File: src/rtl/lut_row_streamer_if.sv
// Valid/ready word stream from the LUT row streamer toward the NoC injection packetizer.
interface lut_row_streamer_if #(
  parameter int RAM_WIDTH = 16,
  parameter int DEST_BITS = 4
);
  logic                 out_valid;
  logic                 out_ready;
  logic [RAM_WIDTH-1:0] out_data;
  logic [DEST_BITS-1:0] out_dest;
  logic                 out_last;

  modport master (
    output out_valid,
    output out_data,
    output out_dest,
    output out_last,
    input  out_ready
  );

  modport slave (
    input  out_valid,
    input  out_data,
    input  out_dest,
    input  out_last,
    output out_ready
  );
endinterface

File: src/rtl/lut_row_streamer.sv
// Sweeps a contiguous LUT address range and streams the returned words,
// absorbing the 1-cycle read latency and downstream backpressure in a 2-entry FIFO.
module lut_row_streamer #(
  parameter int RAM_WIDTH     = 16,
  parameter int RAM_ADDR_BITS = 8,
  parameter int DEST_BITS     = 4
) (
  input  logic                     clk,
  input  logic                     rst,
  input  logic                     start,
  input  logic [RAM_ADDR_BITS-1:0] start_base,
  input  logic [RAM_ADDR_BITS:0]   start_len,
  input  logic [DEST_BITS-1:0]     start_dest,
  output logic                     busy,
  output logic                     done,
  output logic [RAM_ADDR_BITS-1:0] lut_address,
  output logic                     lut_write_enable,
  input  logic [RAM_WIDTH-1:0]     lut_rdata,
  lut_row_streamer_if.master       stream
);

  localparam int CW = RAM_ADDR_BITS + 1;

  typedef enum logic [1:0] {
    IDLE,
    RUN,
    DRAIN
  } state_t;

  state_t state_q, state_d;

  logic [RAM_ADDR_BITS-1:0] base_q;
  logic [CW-1:0]            len_q;
  logic [CW-1:0]            issued_q;
  logic [DEST_BITS-1:0]     dest_q;
  logic [RAM_ADDR_BITS-1:0] addr_q;
  logic                     inflight_q;
  logic                     inflight_last_q;
  logic                     done_q;

  logic [RAM_WIDTH-1:0]     head_data_q, tail_data_q;
  logic                     head_last_q, tail_last_q;
  logic [1:0]               count_q;

  logic       accept_start;
  logic       zero_start;
  logic       issue;
  logic       last_issue;
  logic       final_pop;
  logic       push;
  logic       pop;
  logic [2:0] occupancy;

  assign push       = inflight_q;
  assign pop        = stream.out_valid & stream.out_ready;
  assign last_issue = (issued_q == (len_q - CW'(1)));

  // A word leaving this cycle frees its slot in time for a read issued now,
  // which is what allows one word per cycle with a 2-entry FIFO.
  assign occupancy = 3'(count_q) + 3'(inflight_q) - 3'(pop);

  always_ff @(posedge clk or posedge rst) begin
    if (rst) begin
      state_q <= IDLE;
    end else begin
      state_q <= state_d;
    end
  end

  always_comb begin
    state_d      = state_q;
    accept_start = 1'b0;
    zero_start   = 1'b0;
    issue        = 1'b0;
    final_pop    = 1'b0;
    unique case (state_q)
      IDLE: begin
        if (start) begin
          if (start_len != '0) begin
            accept_start = 1'b1;
            state_d      = RUN;
          end else begin
            zero_start = 1'b1;
          end
        end
      end
      RUN: begin
        if (occupancy < 3'd2) begin
          issue = 1'b1;
          if (last_issue) begin
            state_d = DRAIN;
          end
        end
      end
      DRAIN: begin
        if (pop && head_last_q) begin
          final_pop = 1'b1;
          state_d   = IDLE;
        end
      end
      default: state_d = IDLE;
    endcase
  end

  always_comb begin
    lut_address = addr_q;
    if (issue) begin
      lut_address = base_q + issued_q[RAM_ADDR_BITS-1:0];
    end
  end

  always_ff @(posedge clk or posedge rst) begin
    if (rst) begin
      base_q          <= '0;
      len_q           <= '0;
      issued_q        <= '0;
      dest_q          <= '0;
      addr_q          <= '0;
      inflight_q      <= 1'b0;
      inflight_last_q <= 1'b0;
      done_q          <= 1'b0;
    end else begin
      done_q          <= final_pop | zero_start;
      addr_q          <= lut_address;
      inflight_q      <= issue;
      inflight_last_q <= issue & last_issue;
      if (accept_start) begin
        base_q   <= start_base;
        len_q    <= start_len;
        dest_q   <= start_dest;
        issued_q <= '0;
      end else if (issue) begin
        issued_q <= issued_q + CW'(1);
      end
    end
  end

  // Head register feeds the outputs directly; the tail slides forward on a pop.
  always_ff @(posedge clk or posedge rst) begin
    if (rst) begin
      head_data_q <= '0;
      head_last_q <= 1'b0;
      tail_data_q <= '0;
      tail_last_q <= 1'b0;
      count_q     <= '0;
    end else begin
      unique case ({push, pop})
        2'b10: begin
          if (count_q == 2'd0) begin
            head_data_q <= lut_rdata;
            head_last_q <= inflight_last_q;
          end else begin
            tail_data_q <= lut_rdata;
            tail_last_q <= inflight_last_q;
          end
          count_q <= count_q + 2'd1;
        end
        2'b01: begin
          head_data_q <= tail_data_q;
          head_last_q <= tail_last_q;
          count_q     <= count_q - 2'd1;
        end
        2'b11: begin
          if (count_q == 2'd1) begin
            head_data_q <= lut_rdata;
            head_last_q <= inflight_last_q;
          end else begin
            head_data_q <= tail_data_q;
            head_last_q <= tail_last_q;
            tail_data_q <= lut_rdata;
            tail_last_q <= inflight_last_q;
          end
        end
        default: ;
      endcase
    end
  end

  assign stream.out_valid = (count_q != 2'd0);
  assign stream.out_data  = head_data_q;
  assign stream.out_last  = head_last_q;
  assign stream.out_dest  = dest_q;

  assign busy             = (state_q != IDLE);
  assign done             = done_q;
  assign lut_write_enable = 1'b0;

  no_overflow: assert property (@(posedge clk) disable iff (rst)
    !(push && !pop && (count_q == 2'd2)));

  done_not_busy: assert property (@(posedge clk) disable iff (rst)
    !(done && busy));

endmodule

File: src/flat_wrapper.sv
// flat-port wrapper written by rule: the top's interface ports become plain ports
module lut_row_streamer_flat 
#(
  parameter int RAM_WIDTH     = 16,
  parameter int RAM_ADDR_BITS = 8,
  parameter int DEST_BITS     = 4
)
  (clk, rst, start, start_base, start_len, start_dest, busy, done, lut_address, lut_write_enable, lut_rdata, stream_out_valid, stream_out_data, stream_out_dest, stream_out_last, stream_out_ready);
  lut_row_streamer_if #(.RAM_WIDTH(RAM_WIDTH), .DEST_BITS(DEST_BITS)) stream_i ();
  input  logic clk;
  input  logic rst;
  input  logic start;
  input  logic [RAM_ADDR_BITS-1:0] start_base;
  input  logic [RAM_ADDR_BITS:0] start_len;
  input  logic [DEST_BITS-1:0] start_dest;
  output logic busy;
  output logic done;
  output logic [RAM_ADDR_BITS-1:0] lut_address;
  output logic lut_write_enable;
  input  logic [RAM_WIDTH-1:0] lut_rdata;
  output wire logic [$bits(stream_i.out_valid)-1:0] stream_out_valid;
  output wire logic [$bits(stream_i.out_data)-1:0] stream_out_data;
  output wire logic [$bits(stream_i.out_dest)-1:0] stream_out_dest;
  output wire logic [$bits(stream_i.out_last)-1:0] stream_out_last;
  input wire logic [$bits(stream_i.out_ready)-1:0] stream_out_ready;
  assign stream_out_valid = stream_i.out_valid;
  assign stream_out_data = stream_i.out_data;
  assign stream_out_dest = stream_i.out_dest;
  assign stream_out_last = stream_i.out_last;
  assign stream_i.out_ready = stream_out_ready;
  lut_row_streamer #(.RAM_WIDTH(RAM_WIDTH), .RAM_ADDR_BITS(RAM_ADDR_BITS), .DEST_BITS(DEST_BITS)) u_core (.clk(clk), .rst(rst), .start(start), .start_base(start_base), .start_len(start_len), .start_dest(start_dest), .busy(busy), .done(done), .lut_address(lut_address), .lut_write_enable(lut_write_enable), .lut_rdata(lut_rdata), .stream(stream_i));
endmodule
File: config.mk
export PLATFORM = ihp-sg13g2
export DESIGN_NAME = lut_row_streamer_flat
export DESIGN_NICKNAME = d
export VERILOG_FILES = /design/src/rtl/lut_row_streamer_if.sv /design/src/rtl/lut_row_streamer.sv /design/src/flat_wrapper.sv
export SDC_FILE = /design/constraint.sdc
export NUM_CORES = 1
export LEC_CHECK = 0
export ABC_CLOCK_PERIOD_IN_PS = 3510
export CAP_MARGIN = 20
export CELL_PAD_IN_SITES_DETAIL_PLACEMENT = 1
export CELL_PAD_IN_SITES_GLOBAL_PLACEMENT = 1
export CORE_ASPECT_RATIO = 1.75
export CORE_MARGIN = 30
export CORE_UTILIZATION = 40
export DETAILED_ROUTE_END_ITERATION = 12
export DONT_BUFFER_PORTS = 1
export PLACE_DENSITY_LB_ADDON = 0.08
export SLEW_MARGIN = 10
export SYNTH_ARGS = -nofsm -noshare
export SYNTH_HDL_FRONTEND = slang
export SYNTH_SLANG_ARGS = --single-unit
File: constraint.sdc
create_clock -name clk -period 3.51 [get_ports clk]
set_input_delay 0.1755 -clock clk [delete_from_list [all_inputs] [get_ports clk]]
set_output_delay 0.1755 -clock clk [all_outputs]
set_load 0.1 [all_outputs]
### Word level (Yosys, flattened, before mapping)

Index checks and enable logic that the tools add are counted.

* register bits: 79
* input bits: 41
* output and inout bits: 33
* word-level logic and storage cells: 85

* add/sub/neg operators: 7
* order comparisons: 1
* eq/ne operators: 15
* muxes and demuxes: 32
* bitwise operators: 3
* reduce and logical (&&, ||, !) cells: 13

Operators with widths (count)
* 16-bit two-way mux: 4
* 16-bit one-hot mux with 3 select lines: 1
* 16-bit one-hot mux with 2 select lines: 1
* 9-bit two-way mux: 2
* 1-bit two-way mux: 14
* 2-bit two-way mux: 5
* 2-bit by 1-bit != test with 1-bit output (second input constant): 5
* 2-bit nonzero test: 5
* 9-bit by 1-bit adder with 9-bit output (second input constant): 1
* 9-bit equality test: 1
* 9-bit nonzero test: 1
* 9-bit by 1-bit subtractor with 9-bit output (second input constant): 1
* 8-bit adder: 1
* 8-bit two-way mux: 1
* 2-bit by 1-bit equality test with 1-bit output (second input constant): 3
* 2-bit equality test (second input constant): 3
* 2-bit != test (second input constant): 3
* 2-bit one-hot mux with 3 select lines: 1
* 5-bit AND reduction: 1
* 2-bit zero test: 2
* 2-bit one-hot mux with 2 select lines: 1
* 2-bit by 1-bit adder with 3-bit output: 1
* 3-bit by 2-bit less-than comparator with 1-bit output (second input constant): 1
* 1-bit one-hot mux with 3 select lines: 1
* other kinds (10): 11

### Logic depth before layout (Yosys ltp)

Gate-level depths: netlist of the first run.

* word-level depth: 8
* gate-level depth with buffers: 9
* gate-level depth less buffers: 7

### Worst setup path before layout of the first run

No wires, ideal clock.

* path type: reg-to-reg
* from: register u_core.issued_q[1]
* to: register u_core.addr_q[7]
* setup time: 356 ps
* data arrival time: 1670 ps
* required time: 3154 ps
* path slack: 1483 ps
* stages on the path, launching flop included: 9
* buffers on the path: 2
* period minus slack after synthesis: 2027 ps
* cell sequence: dfrbpq_1 buf_8 a22oi_1 or2_1 a221oi_1 buf_2 o21ai_1 xnor2_1 o21ai_1

* cells in the longest elaborated chain, start to end: 2

RTL lines
* start: declaration: RTL line lut_row_streamer.sv:34 `logic [CW-1:0] issued_q;`
* start signal: assignment: RTL line lut_row_streamer.sv:133 `issued_q <= issued_q + CW'(1);`
* 8-bit adder: RTL line lut_row_streamer.sv:108 `lut_address = base_q + issued_q[RAM_ADDR_BITS-1:0];`
* 8-bit two-way mux: RTL line lut_row_streamer.sv:107 `if (issue) begin`
* named net lut_address[7]: RTL line flat_wrapper.sv:18 `output logic [RAM_ADDR_BITS-1:0] lut_address;`
* end signal: assignment: RTL line lut_row_streamer.sv:124 `addr_q <= lut_address;`
* end: declaration: RTL line lut_row_streamer.sv:36 `logic [RAM_ADDR_BITS-1:0] addr_q;`

The timed path passes the listed nets, and every way through them passes these cells.
A chain may end at the register's enable or synchronous reset.

### Final worst setup path of the first run

* from: register u_core.issued_q[1]
* to: output lut_address[6]

* cells in the longest elaborated chain, start to end: 2

RTL lines (RTL line)
* 8-bit adder: lut_row_streamer.sv:108
* 8-bit two-way mux: lut_row_streamer.sv:107
* end: declaration: flat_wrapper.sv:18

Every way passes these cells.

==> metrics.txt, run 1 <==
CTS tree=built; Die Ht=238.2 µm; Metal3 Use GR=under 10%; Final nets=between 400 and 500; routability cong.=0.5130; Yosys warnings=1; Main synth FF type=dfrbpq_1; r2r endpoint=u_core.addr_q[6]; routing usage on Metal2=13.70%; largest family of logic cells by synthesized area=multiplexers; Mapped Nets=404; clock buffer depth=2; DRT iter0 DRCs=between 100 and 150; Reg2Reg Setup Slack=roughly 1.3 ns; critical-path maximum fanout=8; count of different cell masters after synthesis=33; cell taking the most area after synthesis=dfrbpq_1; Total GRT Usage=5.213%; Final Instance Area=8584 µm²; die area=between 30000 and 40000 µm²; worst vdd ir=5.522 mV; simple-gate share of the synthesized area=about an eighth; Layout area overhead=18.30%; Starting Density=40.32%; status=finished with violations; crit path kind=flip-flop to primary output; Slew Limit Fails=0; RSZ-0062 raised after global routing=no; CP Data Required Time=3.33 ns; PortBufs=0; CP Launch Type=flip-flop; Sw Share=37.37%; CTS Hold Bufs=32; post-route setup TNS=0 ns; filler cell count=1112; sw power=1829 µW; core box area=17990 µm²; Seq/Total Area, Yosys=53.34%; setup bufs post-CTS=0; final hold vios=0; Die W=between 150 and 200 µm; crit end category=primary output; drt total wl=14.30 mm; register area=3870 µm²; Worst-Margin Slew=0.8979 ns; synth top area cells=dfrbpq_1, mux2_1, xnor2_1; Layout Utilization=47.71%; LEAKAGE=0.6240 µW; register bit total from synthesis=79; gr busiest metal=Metal2; post_cts resized=0; DP Area=between 7000 and 8000 µm²; global-route Metal4 utilization=0%; most common cell in the netlist=dfrbpq_1; Detailed Place HPWL=between 10 and 15 mm; DRC violations left=0; xor and xnor area share after synthesis=6.202%; Rel. slew slack=64.19%; n_taps=0; Hold Path Sink=u_core.base_q[0]; Synth Instances=363; Std-Cell Rows=47; synth cell count leaders=dfrbpq_1, mux2_1, o21ai_1, xnor2_1, nand2_1; Hold Crit Depth=1; design internal power=3065 µW; global-route wire length before repair=21.82 mm; Comb pwr share=30.8%; Ports=74; sequential group share of total power=about half; Worst-Skew Late Latency=~0.30 ns; share of cells above drive strength 1=4.907%; drt pass-1 iters=4; Peak Freq=426.5 MHz; max-fanout violation count=1; Hold Crit Class=input pin to flip-flop; multi-input logic area=3048 µm²; CTS sink count=79; Worst-path clk slew=approximately 0.030 ns; DR WL/cell=33.42 µm; initial antenna violation count=0; Worst Hold Launch=start_base[0]; Cell Area, Synth=7256 µm²; max cap viols=0; area fraction of the dominant cell type after synthesis=between 50% and 60%; grt total ovfl=0; Vias=2740; Diodes inserted=0; antenna viol nets, final=0; RR Startpoint=u_core.issued_q[1]; clk root buf=buf_8; H-tree depth=4; Worst R2R Path Depth=6; clock power share=19.9%; Mean Syn Cell Area=between 15 and 20 µm²; final setup fails=0; CTS buffer count=17; DR vias/cell=6.402; largest net degree at the start of global routing=17; Max Clock Skew=0.006409 ns; Pwr Density=570.3 nW/µm²; failing checks=max-fanout violations; compound-cell area share of the yosys netlist=around 5.5%; post-synthesis mux area share=around 18%; Tcrit/Tclk final=66.81%; crit path DAT=roughly 2.2 ns; minimum clock period=2.345 ns; vias in the first global route=3034
[worst max-delay path: stages (launching register included)]
cell      delay [ns]
dfrbpq_1        0.28
a22oi_1         0.17
or2_1           0.15
a221oi_1        0.37
o21ai_1         0.12
nand4_1         0.07
nand3_1         0.71
[cells by family (layout without fill, tap and decap cells)]
kind of cell | Yosys count | in the layout
buffers and inverters | 37 | 102
and+or+nand+nor | 103 | 103
muxes | 70 | 70
xor gates and xnor gates | 31 | 31
AOI/OAI and AO/OA | 42 | 42
DFF | 79 | 79
other | 1 | 1
[final cells by class]
cell class                 instances  area share [%]
sequential                        79           45.09
multi-input combinational        246           35.51
timing repair buffer              70           9.617
clock buffer                      17           8.730
inverter                          14          0.9089
tie                                1         0.08455
clock inverter                     1         0.06341
[sequential cells by signal, summed over array words and instances (netlist names), 2 cells and up]
signal                  cells
u_core.state_q              2
u_core.len_q                9
u_core.base_q               8
u_core.tail_data_q         16
u_core.stream.out_data     16
u_core.count_q              2
u_core.stream.out_dest      4
u_core.addr_q               8
u_core.issued_q             9
[per-stage QoR]
stage / total power [µW] / hold WS (ns) / std cells / setup slack [ns]
after global routing: 5137 / 0.003747 / 428 / 0.9901
after CTS: 4956 / 0.0002115 / 425 / 1.122
final: 4895 / 0.01642 / 428 / 1.165
after global placement: 3921 / 0.2774 / 375 / 1.312
after detailed placement: 3943 / 0.2779 / 375 / 1.260
after floorplan: 3678 / 0.2496 / 363 / 1.483
[how the worst max path moves through the flow]
stage	slack [ns]	start	cells after the start	endpoint
global route	0.99	u_core.issued_q[1]	6	lut_address[6]
detailed placement	1.26	u_core.issued_q[1]	6	u_core.addr_q[6]
floorplan	1.48	u_core.issued_q[1]	8	u_core.addr_q[7]
CTS	1.12	u_core.issued_q[1]	6	lut_address[6]
global placement	1.31	u_core.issued_q[1]	6	u_core.addr_q[6]
finish	1.17	u_core.issued_q[1]	6	lut_address[6]
[power by group through the flow]
stage | sequential [µW] | combinational, µW | clock [µW]
after floorplan | 2340 | 1340 | 0
after global placement | 2430 | 1490 | 0
after detailed placement | 2440 | 1500 | 0
after CTS | 2430 | 1530 | 992
after global routing | 2470 | 1640 | 1030
final | 2410 | 1510 | 973
[layer usage]
metal,vias to the layer above,wire (µm)
Metal1,1443,-
Metal5,-,0
Metal4,0,238
Metal3,28,6070
Metal2,1269,7994
[layout by cell type, fill, tap and decap left out, drive strengths merged]
cell / n
inv: 15
xor2: 8
dfrbpq: 79
dlygate4sd3: 35
nand4: 5
nand2b: 4
nor4: 2
a21oi: 10
nand2: 22
nand3b: 3
o21ai: 25
nand3: 12
and2: 4
nor2: 21
buf: 52
or4: 3
a22oi: 5
tielo: 1
mux2: 70
and3: 1
a221oi: 2
nor2b: 9
and4: 1
or3: 2
xnor2: 23
or2: 6
nor3: 8
Power figures use the tool's default switching activity.
==> inputs of run 2 (changes only) <==
--- a/config.mk
+++ b/config.mk
@@ -5,7 +5,8 @@
 export SDC_FILE = /design/constraint.sdc
 export NUM_CORES = 1
 export LEC_CHECK = 0
-export ABC_CLOCK_PERIOD_IN_PS = 3510
+export ABC_AREA = 1
+export ABC_CLOCK_PERIOD_IN_PS = 2400
 export CAP_MARGIN = 20
 export CELL_PAD_IN_SITES_DETAIL_PLACEMENT = 1
 export CELL_PAD_IN_SITES_GLOBAL_PLACEMENT = 1
==> constraint.sdc (replaced) <==
create_clock -name clk -period 2.4 [get_ports clk]
set_input_delay 0.12 -clock clk [delete_from_list [all_inputs] [get_ports clk]]
set_output_delay 0.12 -clock clk [all_outputs]
set_load 0.1 [all_outputs]
==> run 2 against run 1 <==
The run still ends with max-fanout violations unresolved; sequential power up 44%; core utilization increased by 2.5 points; area after synthesis down 5.8%; synthesized cell count is 14% higher; wire length shrank 2.4%; largest cell class unchanged; register-to-register slack worse by 0.50 ns; via count rose by 4.4%; sequential share of layout area grew 0.97 points; worst hold slack worse by 0.0022 ns; clock-buffer cell count unchanged.
==> metrics.txt, run 2 <==
RR Startpoint=u_core.count_q[1]; multi-input logic area=2546 µm² (-16%); register bit total from synthesis=79 (unchanged); Crit path largest cell delay=0.35 ns (-0.36 ns); global-route Metal4 utilization=0.06070% (+0.061 points); Die W=158.8 µm (-1.8%); largest net degree at the start of global routing=17 (unchanged); antenna viol nets, final=0 (unchanged); DRT iter0 DRCs=78 (-24%); Cell Area, Synth=6838 µm² (-5.8%); critical path, cell by cell=inv_1 > nand2_1 > a21oi_1 > nand2_1 > nand3_1 > nand2_1 > nand2_1 > nand2_1 > nand2_1 > nand2_1 > nand2_1 > nand2_1 > nand2_1 > nand3_1 > nand2_1 > buf_1; DR WL/cell=28.08 µm (-16%); critical-path maximum fanout=4 (-4); register area=3870 µm² (unchanged); area fraction of the dominant cell type after synthesis=56.59% (+3.3 points); Diodes inserted=0 (unchanged); Metal3 Use GR=7.563% (-0.21 points); crit path DAT=1.87 ns (-0.30 ns); Pwr Total=6983 µW (+43%); Worst R2R Path Depth=14 (+8); max-fanout violation count=1 (unchanged); final setup fails=0 (unchanged); cell taking the most area after synthesis=dfrbpq_1; Mapped Nets=455 (+13%); crit path kind=flip-flop to primary output; n_taps=0 (unchanged); r2r endpoint=u_core.issued_q[6]; status=finished with violations; vias in the first global route=3116 (+2.7%); Starting Density=40.86% (+0.53 points); clock buffer depth=2 (unchanged); clk root buf=buf_8; LEAKAGE=0.5393 µW (-14%); die area=37010 µm² (-4.0%); Yosys warnings=1 (unchanged); minimum clock period=1.986 ns; crit end category=primary output; most common cell in the netlist=dfrbpq_1; CP Launch Type=flip-flop; global-route wire length before repair=21.97 mm (+0.72%); Tcrit/Tclk final=82.76%; Vias=2860 (+4.4%); worst path bufs/invs=2 (+2); Reg2Reg Setup Slack=0.77 ns (-0.50 ns); DR vias/cell=5.755 (-10%); delay-heaviest family, CP=simple AND/OR/NAND/NOR gates; CTS buffer count=17 (unchanged); PortBufs=0 (unchanged); Pwr Density=831.0 nW/µm² (+46%); Hold Path Sink=u_core.done; CP Depth=16 (+10); Final nets=539 (+15%); Main synth FF type=dfrbpq_1; filler cell count=1104 (-0.72%); Std-Cell Rows=45 (-4.3%); drt total wl=13.96 mm (-2.4%); Critical-path top delay cell=buf_1; routability cong.=0.5147 (+0.33%); RSZ-0062 raised after global routing=no; Layout area overhead=22.87%; Layout Utilization=50.20% (+2.5 points); share of cells above drive strength 1=5.835% (+0.93 points); CTS tree=built; Detailed Place HPWL=11.04 mm (-0.28%); post_cts resized=0 (unchanged); CTS sink count=79 (unchanged); count of different cell masters after synthesis=28 (-15%); Worst-Margin Slew=0.4993 ns (-0.3986 ns); most used cell along the critical path=nand2_1; CP Data Required Time=2.28 ns (-1.05 ns); drt pass-1 iters=4 (unchanged); Seq/Total Area, Yosys=56.59% (+3.3 points); Slew Limit Fails=0 (unchanged); Hold Crit Class=input pin to flip-flop; synth cell count leaders=dfrbpq_1, nor2_1, inv_1, nand2_1, a21oi_1; Rel. slew slack=80.09% (+16 points); Max Clock Skew=0.006828 ns (+0.0004184 ns); routing usage on Metal2=14.79% (+1.1 points); gr busiest metal=Metal2; failing checks=max-fanout violations; Final Instance Area=8402 µm² (-2.1%); commonest non-fill, non-tap cell in the layout=dfrbpq_1; Worst-Skew Late Latency=0.30 ns (about the same); Total GRT Usage=5.382% (+0.17 points); post-route setup TNS=0 ns (unchanged); Ports=74 (unchanged); H-tree depth=4 (unchanged); grt total ovfl=0 (unchanged); most frequent cells in the layout=dfrbpq_1, nor2_1, inv_1; Peak Freq=503.4 MHz; worst vdd ir=8.200 mV (+48%); final hold vios=0 (unchanged); Synth Instances=414 (+14%); Die Ht=233.0 µm (-2.2%); max cap viols=0 (unchanged); Worst-path clk slew=0.03 ns (about the same); Mean Syn Cell Area=16.52 µm² (-17%); DP Area=7027 µm² (-3.2%); DRC violations left=0 (unchanged); Hold Crit Depth=3 (+2); synth top area cells=dfrbpq_1, nor2_1, a21oi_1; core box area=16740 µm² (-7.0%); Worst Hold Launch=start_len[8]; initial antenna violation count=0 (unchanged)
[run 2: cell types whose count changed after synthesis, moves of 4 or more]
cell     previous run  this run
buf_1               9        15
o21ai_1            25        35
or2_1               5         1
mux2_1             69        16
nand2_1            22        48
a22oi_1             5         0
a21oi_1            10        42
nor2_1             21        62
buf_2               8         0
nor2b_1             9         0
xnor2_1            23        19
inv_1              13        51
[run 2: cell type report]
type                            instances  share of cell area (%)
Sequential cell                        79                   46.06
Inverter                               53                   3.477
Timing Repair Buffer                   81                   11.10
Tie cell                                1                 0.08637
Clock buffer                           17                   8.918
Clock inverter                          1                 0.06478
Multi-Input combinational cell        265                   30.30
[run 2: where the power goes]
group	internal, µW	total (µW)	switching, µW
logic	629	2080	1450
clock network	997	1420	423
registers	2620	3480	857
total	4250	6980	2730
[run 2: kinds of logic (layout without fill, tap and decap cells)]
| logic type | count (synthesis) | after routing | share of synthesized area [%] |
|---|---|---|---|
| simple gates | 145 | 145 | 17.03 |
| flops | 79 | 79 | 56.59 |
| compound gates | 78 | 78 | 10.43 |
| buf+inv | 69 | 152 | 6.076 |
| xor+xnor | 26 | 26 | 5.519 |
| mux | 16 | 16 | 4.245 |
| other cells | 1 | 1 | 0.1061 |
[run 2: routing by layer]
metal / wire [µm] / vias up
Metal1: - / 1555
Metal2: 8252 / 1283
Metal3: 5547 / 22
Metal4: 156 / 0
Metal5: 0 / -
[run 2: tightest hold or removal path: stages]
cell     delay, ns
nor4_1        0.03
nand4_1       0.06
o21ai_1       0.06
[run 2: how the worst max path moves through the flow]
stage | from | end | slack (ns)
floorplan | u_core.issued_q[1] | u_core.addr_q[6] | 0.52
global placement | u_core.issued_q[1] | lut_address[7] | 0.77
detailed placement | u_core.issued_q[1] | lut_address[7] | 0.70
CTS | u_core.issued_q[1] | lut_address[7] | 0.38
global route | u_core.issued_q[1] | lut_address[7] | 0.22
finish | u_core.issued_q[1] | lut_address[7] | 0.41
[run 2: through the flow]
| step | cells | worst slack [ns] | hold WS (ns) |
|---|---|---|---|
| 6_report | 497 | 0.4137 | 0.01420 |
| 5_1_grt | 497 | 0.2188 | 0.01187 |
| 4_1_cts | 497 | 0.3809 | 0.008953 |
| 3_5_place_dp | 441 | 0.7007 | 0.2276 |
| 3_3_place_gp | 441 | 0.7705 | 0.2220 |
| 2_1_floorplan | 414 | 0.5185 | 0.2194 |
[run 2: repair_timing]
| action | CTS | global route |
|---|---|---|
| hold buffers | 38 | 0 |
| endpoints found under the hold margin | 38 | 0 |
| endpoints found under the setup margin | 0 | 0 |
| setup buffers | 0 | 0 |
==> inputs of run 3 (changes only) <==
--- a/config.mk
+++ b/config.mk
@@ -6,7 +6,7 @@
 export NUM_CORES = 1
 export LEC_CHECK = 0
 export ABC_AREA = 1
-export ABC_CLOCK_PERIOD_IN_PS = 2400
+export ABC_CLOCK_PERIOD_IN_PS = 1670
 export CAP_MARGIN = 20
 export CELL_PAD_IN_SITES_DETAIL_PLACEMENT = 1
 export CELL_PAD_IN_SITES_GLOBAL_PLACEMENT = 1
==> constraint.sdc (replaced) <==
create_clock -name clk -period 1.67 [get_ports clk]
set_input_delay 0.0835 -clock clk [delete_from_list [all_inputs] [get_ports clk]]
set_output_delay 0.0835 -clock clk [all_outputs]
set_load 0.1 [all_outputs]
==> run 3 against run 2 <==
The run still ends with max-fanout violations unresolved; largest cell class unchanged; register-to-register slack got worse by 0.53 ns; critical endpoint unchanged; worst hold slack gained 0.0056 ns; clock-buffer cell count is the same; design area grew 3.3%; combinational power rose by 70%; critical path depth stayed put; clock skew is 0.0029 ns higher; worst setup slack got worse by 0.28 ns; non-clock buffer count rose by 17.
==> metrics.txt, run 3 (synthesis results as in run 2) <==
commonest non-fill, non-tap cell in the layout=dfrbpq_1; RR Startpoint=u_core.count_q[1]; drt total wl=14.00 mm (+0.34%); DR WL/cell=27.25 µm (-3.0%); sequential group share of total power=46.6% (-3.2 points); failing checks=max-fanout violations; final setup fails=0 (unchanged); Peak Freq=650.6 MHz; final hold vios=0 (unchanged); worst vdd ir=10.63 mV (+30%); RSZ-0062 raised after global routing=yes; Die W=158.8 µm (unchanged); max-fanout violation count=1 (unchanged); clk root buf=buf_8; Die Ht=233.0 µm (unchanged); LEAKAGE=0.5261 µW (-2.4%); status=finished with violations; DRT iter0 DRCs=119 (+53%); Worst-Skew Late Latency=0.30 ns (about the same); Worst-Margin Slew=0.4584 ns (-0.04098 ns); grt total ovfl=0 (unchanged); antenna viol nets, final=0 (unchanged); max cap viols=0 (unchanged); Hold Crit Class=input pin to flip-flop; core box area=16740 µm² (unchanged); CTS tree=built; Ports=74 (unchanged); Comb pwr share=33.9% (+4.1 points); die area=37010 µm² (unchanged); CTS sink count=79 (unchanged); Total GRT Usage=5.279% (-0.10 points); Std-Cell Rows=45 (unchanged); Worst-path clk slew=0.03 ns (about the same); Diodes inserted=0 (unchanged); Worst Hold Launch=stream_out_ready; Final nets=556 (+3.2%); Max Clock Skew=0.009750 ns (+0.002922 ns); Post-Place Worst Slack=0.2092 ns (-0.4914 ns); global-route wire length before repair=21.41 mm (-2.6%); vias in the first global route=3113 (-0.096%); Tcrit/Tclk final=slightly above 90%; sw power=4022 µW (+47%); Setup WS post-layout=0.1330 ns (-0.2807 ns); DP Area=7167 µm² (+2.0%); Layout area overhead=26.96%; crit path DAT=1.45 ns (-0.42 ns); Sw Share=38.49% (-0.67 points); crit end category=primary output; CP Launch Type=flip-flop; Layout Utilization=51.87% (+1.7 points); Detailed Place HPWL=10.99 mm (-0.45%); crit path kind=flip-flop to primary output; Starting Density=40.86% (unchanged); routability cong.=0.5190 (+0.84%); DR vias/cell=5.689 (-1.1%); critical-path maximum fanout=3 (-1); PortBufs=0 (unchanged); CTS buffer count=17 (unchanged); DRC violations left=0 (unchanged); H-tree depth=4 (unchanged); share of cells above drive strength 1=11.67% (+5.8 points); Worst Setup SP=u_core.base_q[0]; initial antenna violation count=0 (unchanged); most frequent cells in the layout=dfrbpq_1, nor2_1, inv_1; n_taps=0 (unchanged); clock power share=19.5% (-0.8 points); CP Data Required Time=1.59 ns (-0.69 ns); clock buffer depth=2 (unchanged); Rel. slew slack=81.72% (+1.6 points); Vias=2924 (+2.2%); design internal power=6429 µW (+51%); Pwr Density=1204 nW/µm² (+45%); largest net degree at the start of global routing=17 (unchanged); Final Instance Area=8682 µm² (+3.3%); minimum clock period=around 1.5 ns; Slew Limit Fails=0 (unchanged); drt pass-1 iters=4 (unchanged)
==> run 3: layout make-up <==
cell class / count / area, µm²
Timing Repair Buffer: 98 / 1163
Tie cell: 1 / 7.258
Multi-Input combinational cell: 265 / 2582
Clock buffer: 17 / 749.3
Sequential cell: 79 / 3877
Clock inverter: 1 / 5.443
Fill cell: 1083 / 8056
Inverter: 53 / 297.6
==> run 3: worst paths after layout <==
check	to	slack [ns]	depth (start not counted)
max	lut_address[7]	0.13	16
min	u_core.count_q[0]	0.02	3
max reg2reg	u_core.issued_q[6]	0.24	13
min reg2reg	u_core.tail_last_q	0.29	2
max in group asynchronous	u_core.base_q[7]	1.13	3
min in group asynchronous	u_core.addr_q[3]	0.05	1
==> run 3: power groups by stage <==
stage	Combinational (µW)	Sequential, µW	Clock [µW]
3_5_place_dp	3330	4910	0
2_1_floorplan	2450	4910	0
5_1_grt	3890	4960	2150
3_3_place_gp	3290	4910	0
6_report	3540	4870	2030
4_1_cts	3430	4900	2080
==> run 3: worst max-delay path: stages, from the launching register on <==
cell	delay, ns
dfrbpq_2	0.19
nand2_1	0.06
inv_2	0.05
a21oi_2	0.08
nand2_2	0.04
nand3_1	0.10
nand2_2	0.06
nand2_1	0.06
nand2_2	0.04
nand2_1	0.06
nand2_2	0.05
nand2_2	0.05
nand2_1	0.04
nand2_1	0.05
nand3_1	0.05
nand2_2	0.06
buf_8	0.11
==> run 3: timing repair <==
| item | in CTS | in global routing |
|---|---|---|
| setup buffers | 1 | 6 |
| hold endpoints to repair | 51 | 0 |
| setup endpoints to repair | 3 | 7 |
| pin swaps | 0 | 1 |
| hold buffers | 39 | 0 |
| resized for setup | 4 | 16 |
==> run 3: per-stage QoR <==
stage / power, µW / hold WS [ns] / setup TNS [ns] / instances
6_report: 10450 / 0.01979 / 0 / 514
4_1_cts: 10410 / 0.005352 / 0 / 508
2_1_floorplan: 7358 / 0.1829 / -0.5810 / 414
3_5_place_dp: 8246 / 0.1907 / 0 / 450
5_1_grt: 11010 / 0.01615 / -0.01750 / 514
3_3_place_gp: 8195 / 0.1855 / 0 / 450
==> run 3: per-layer routing <==
layer   GRT usage [%]  wire length [µm]
Metal5              0                21
Metal4        0.03642               194
Metal3          7.647              5520
Metal2          14.23              8267
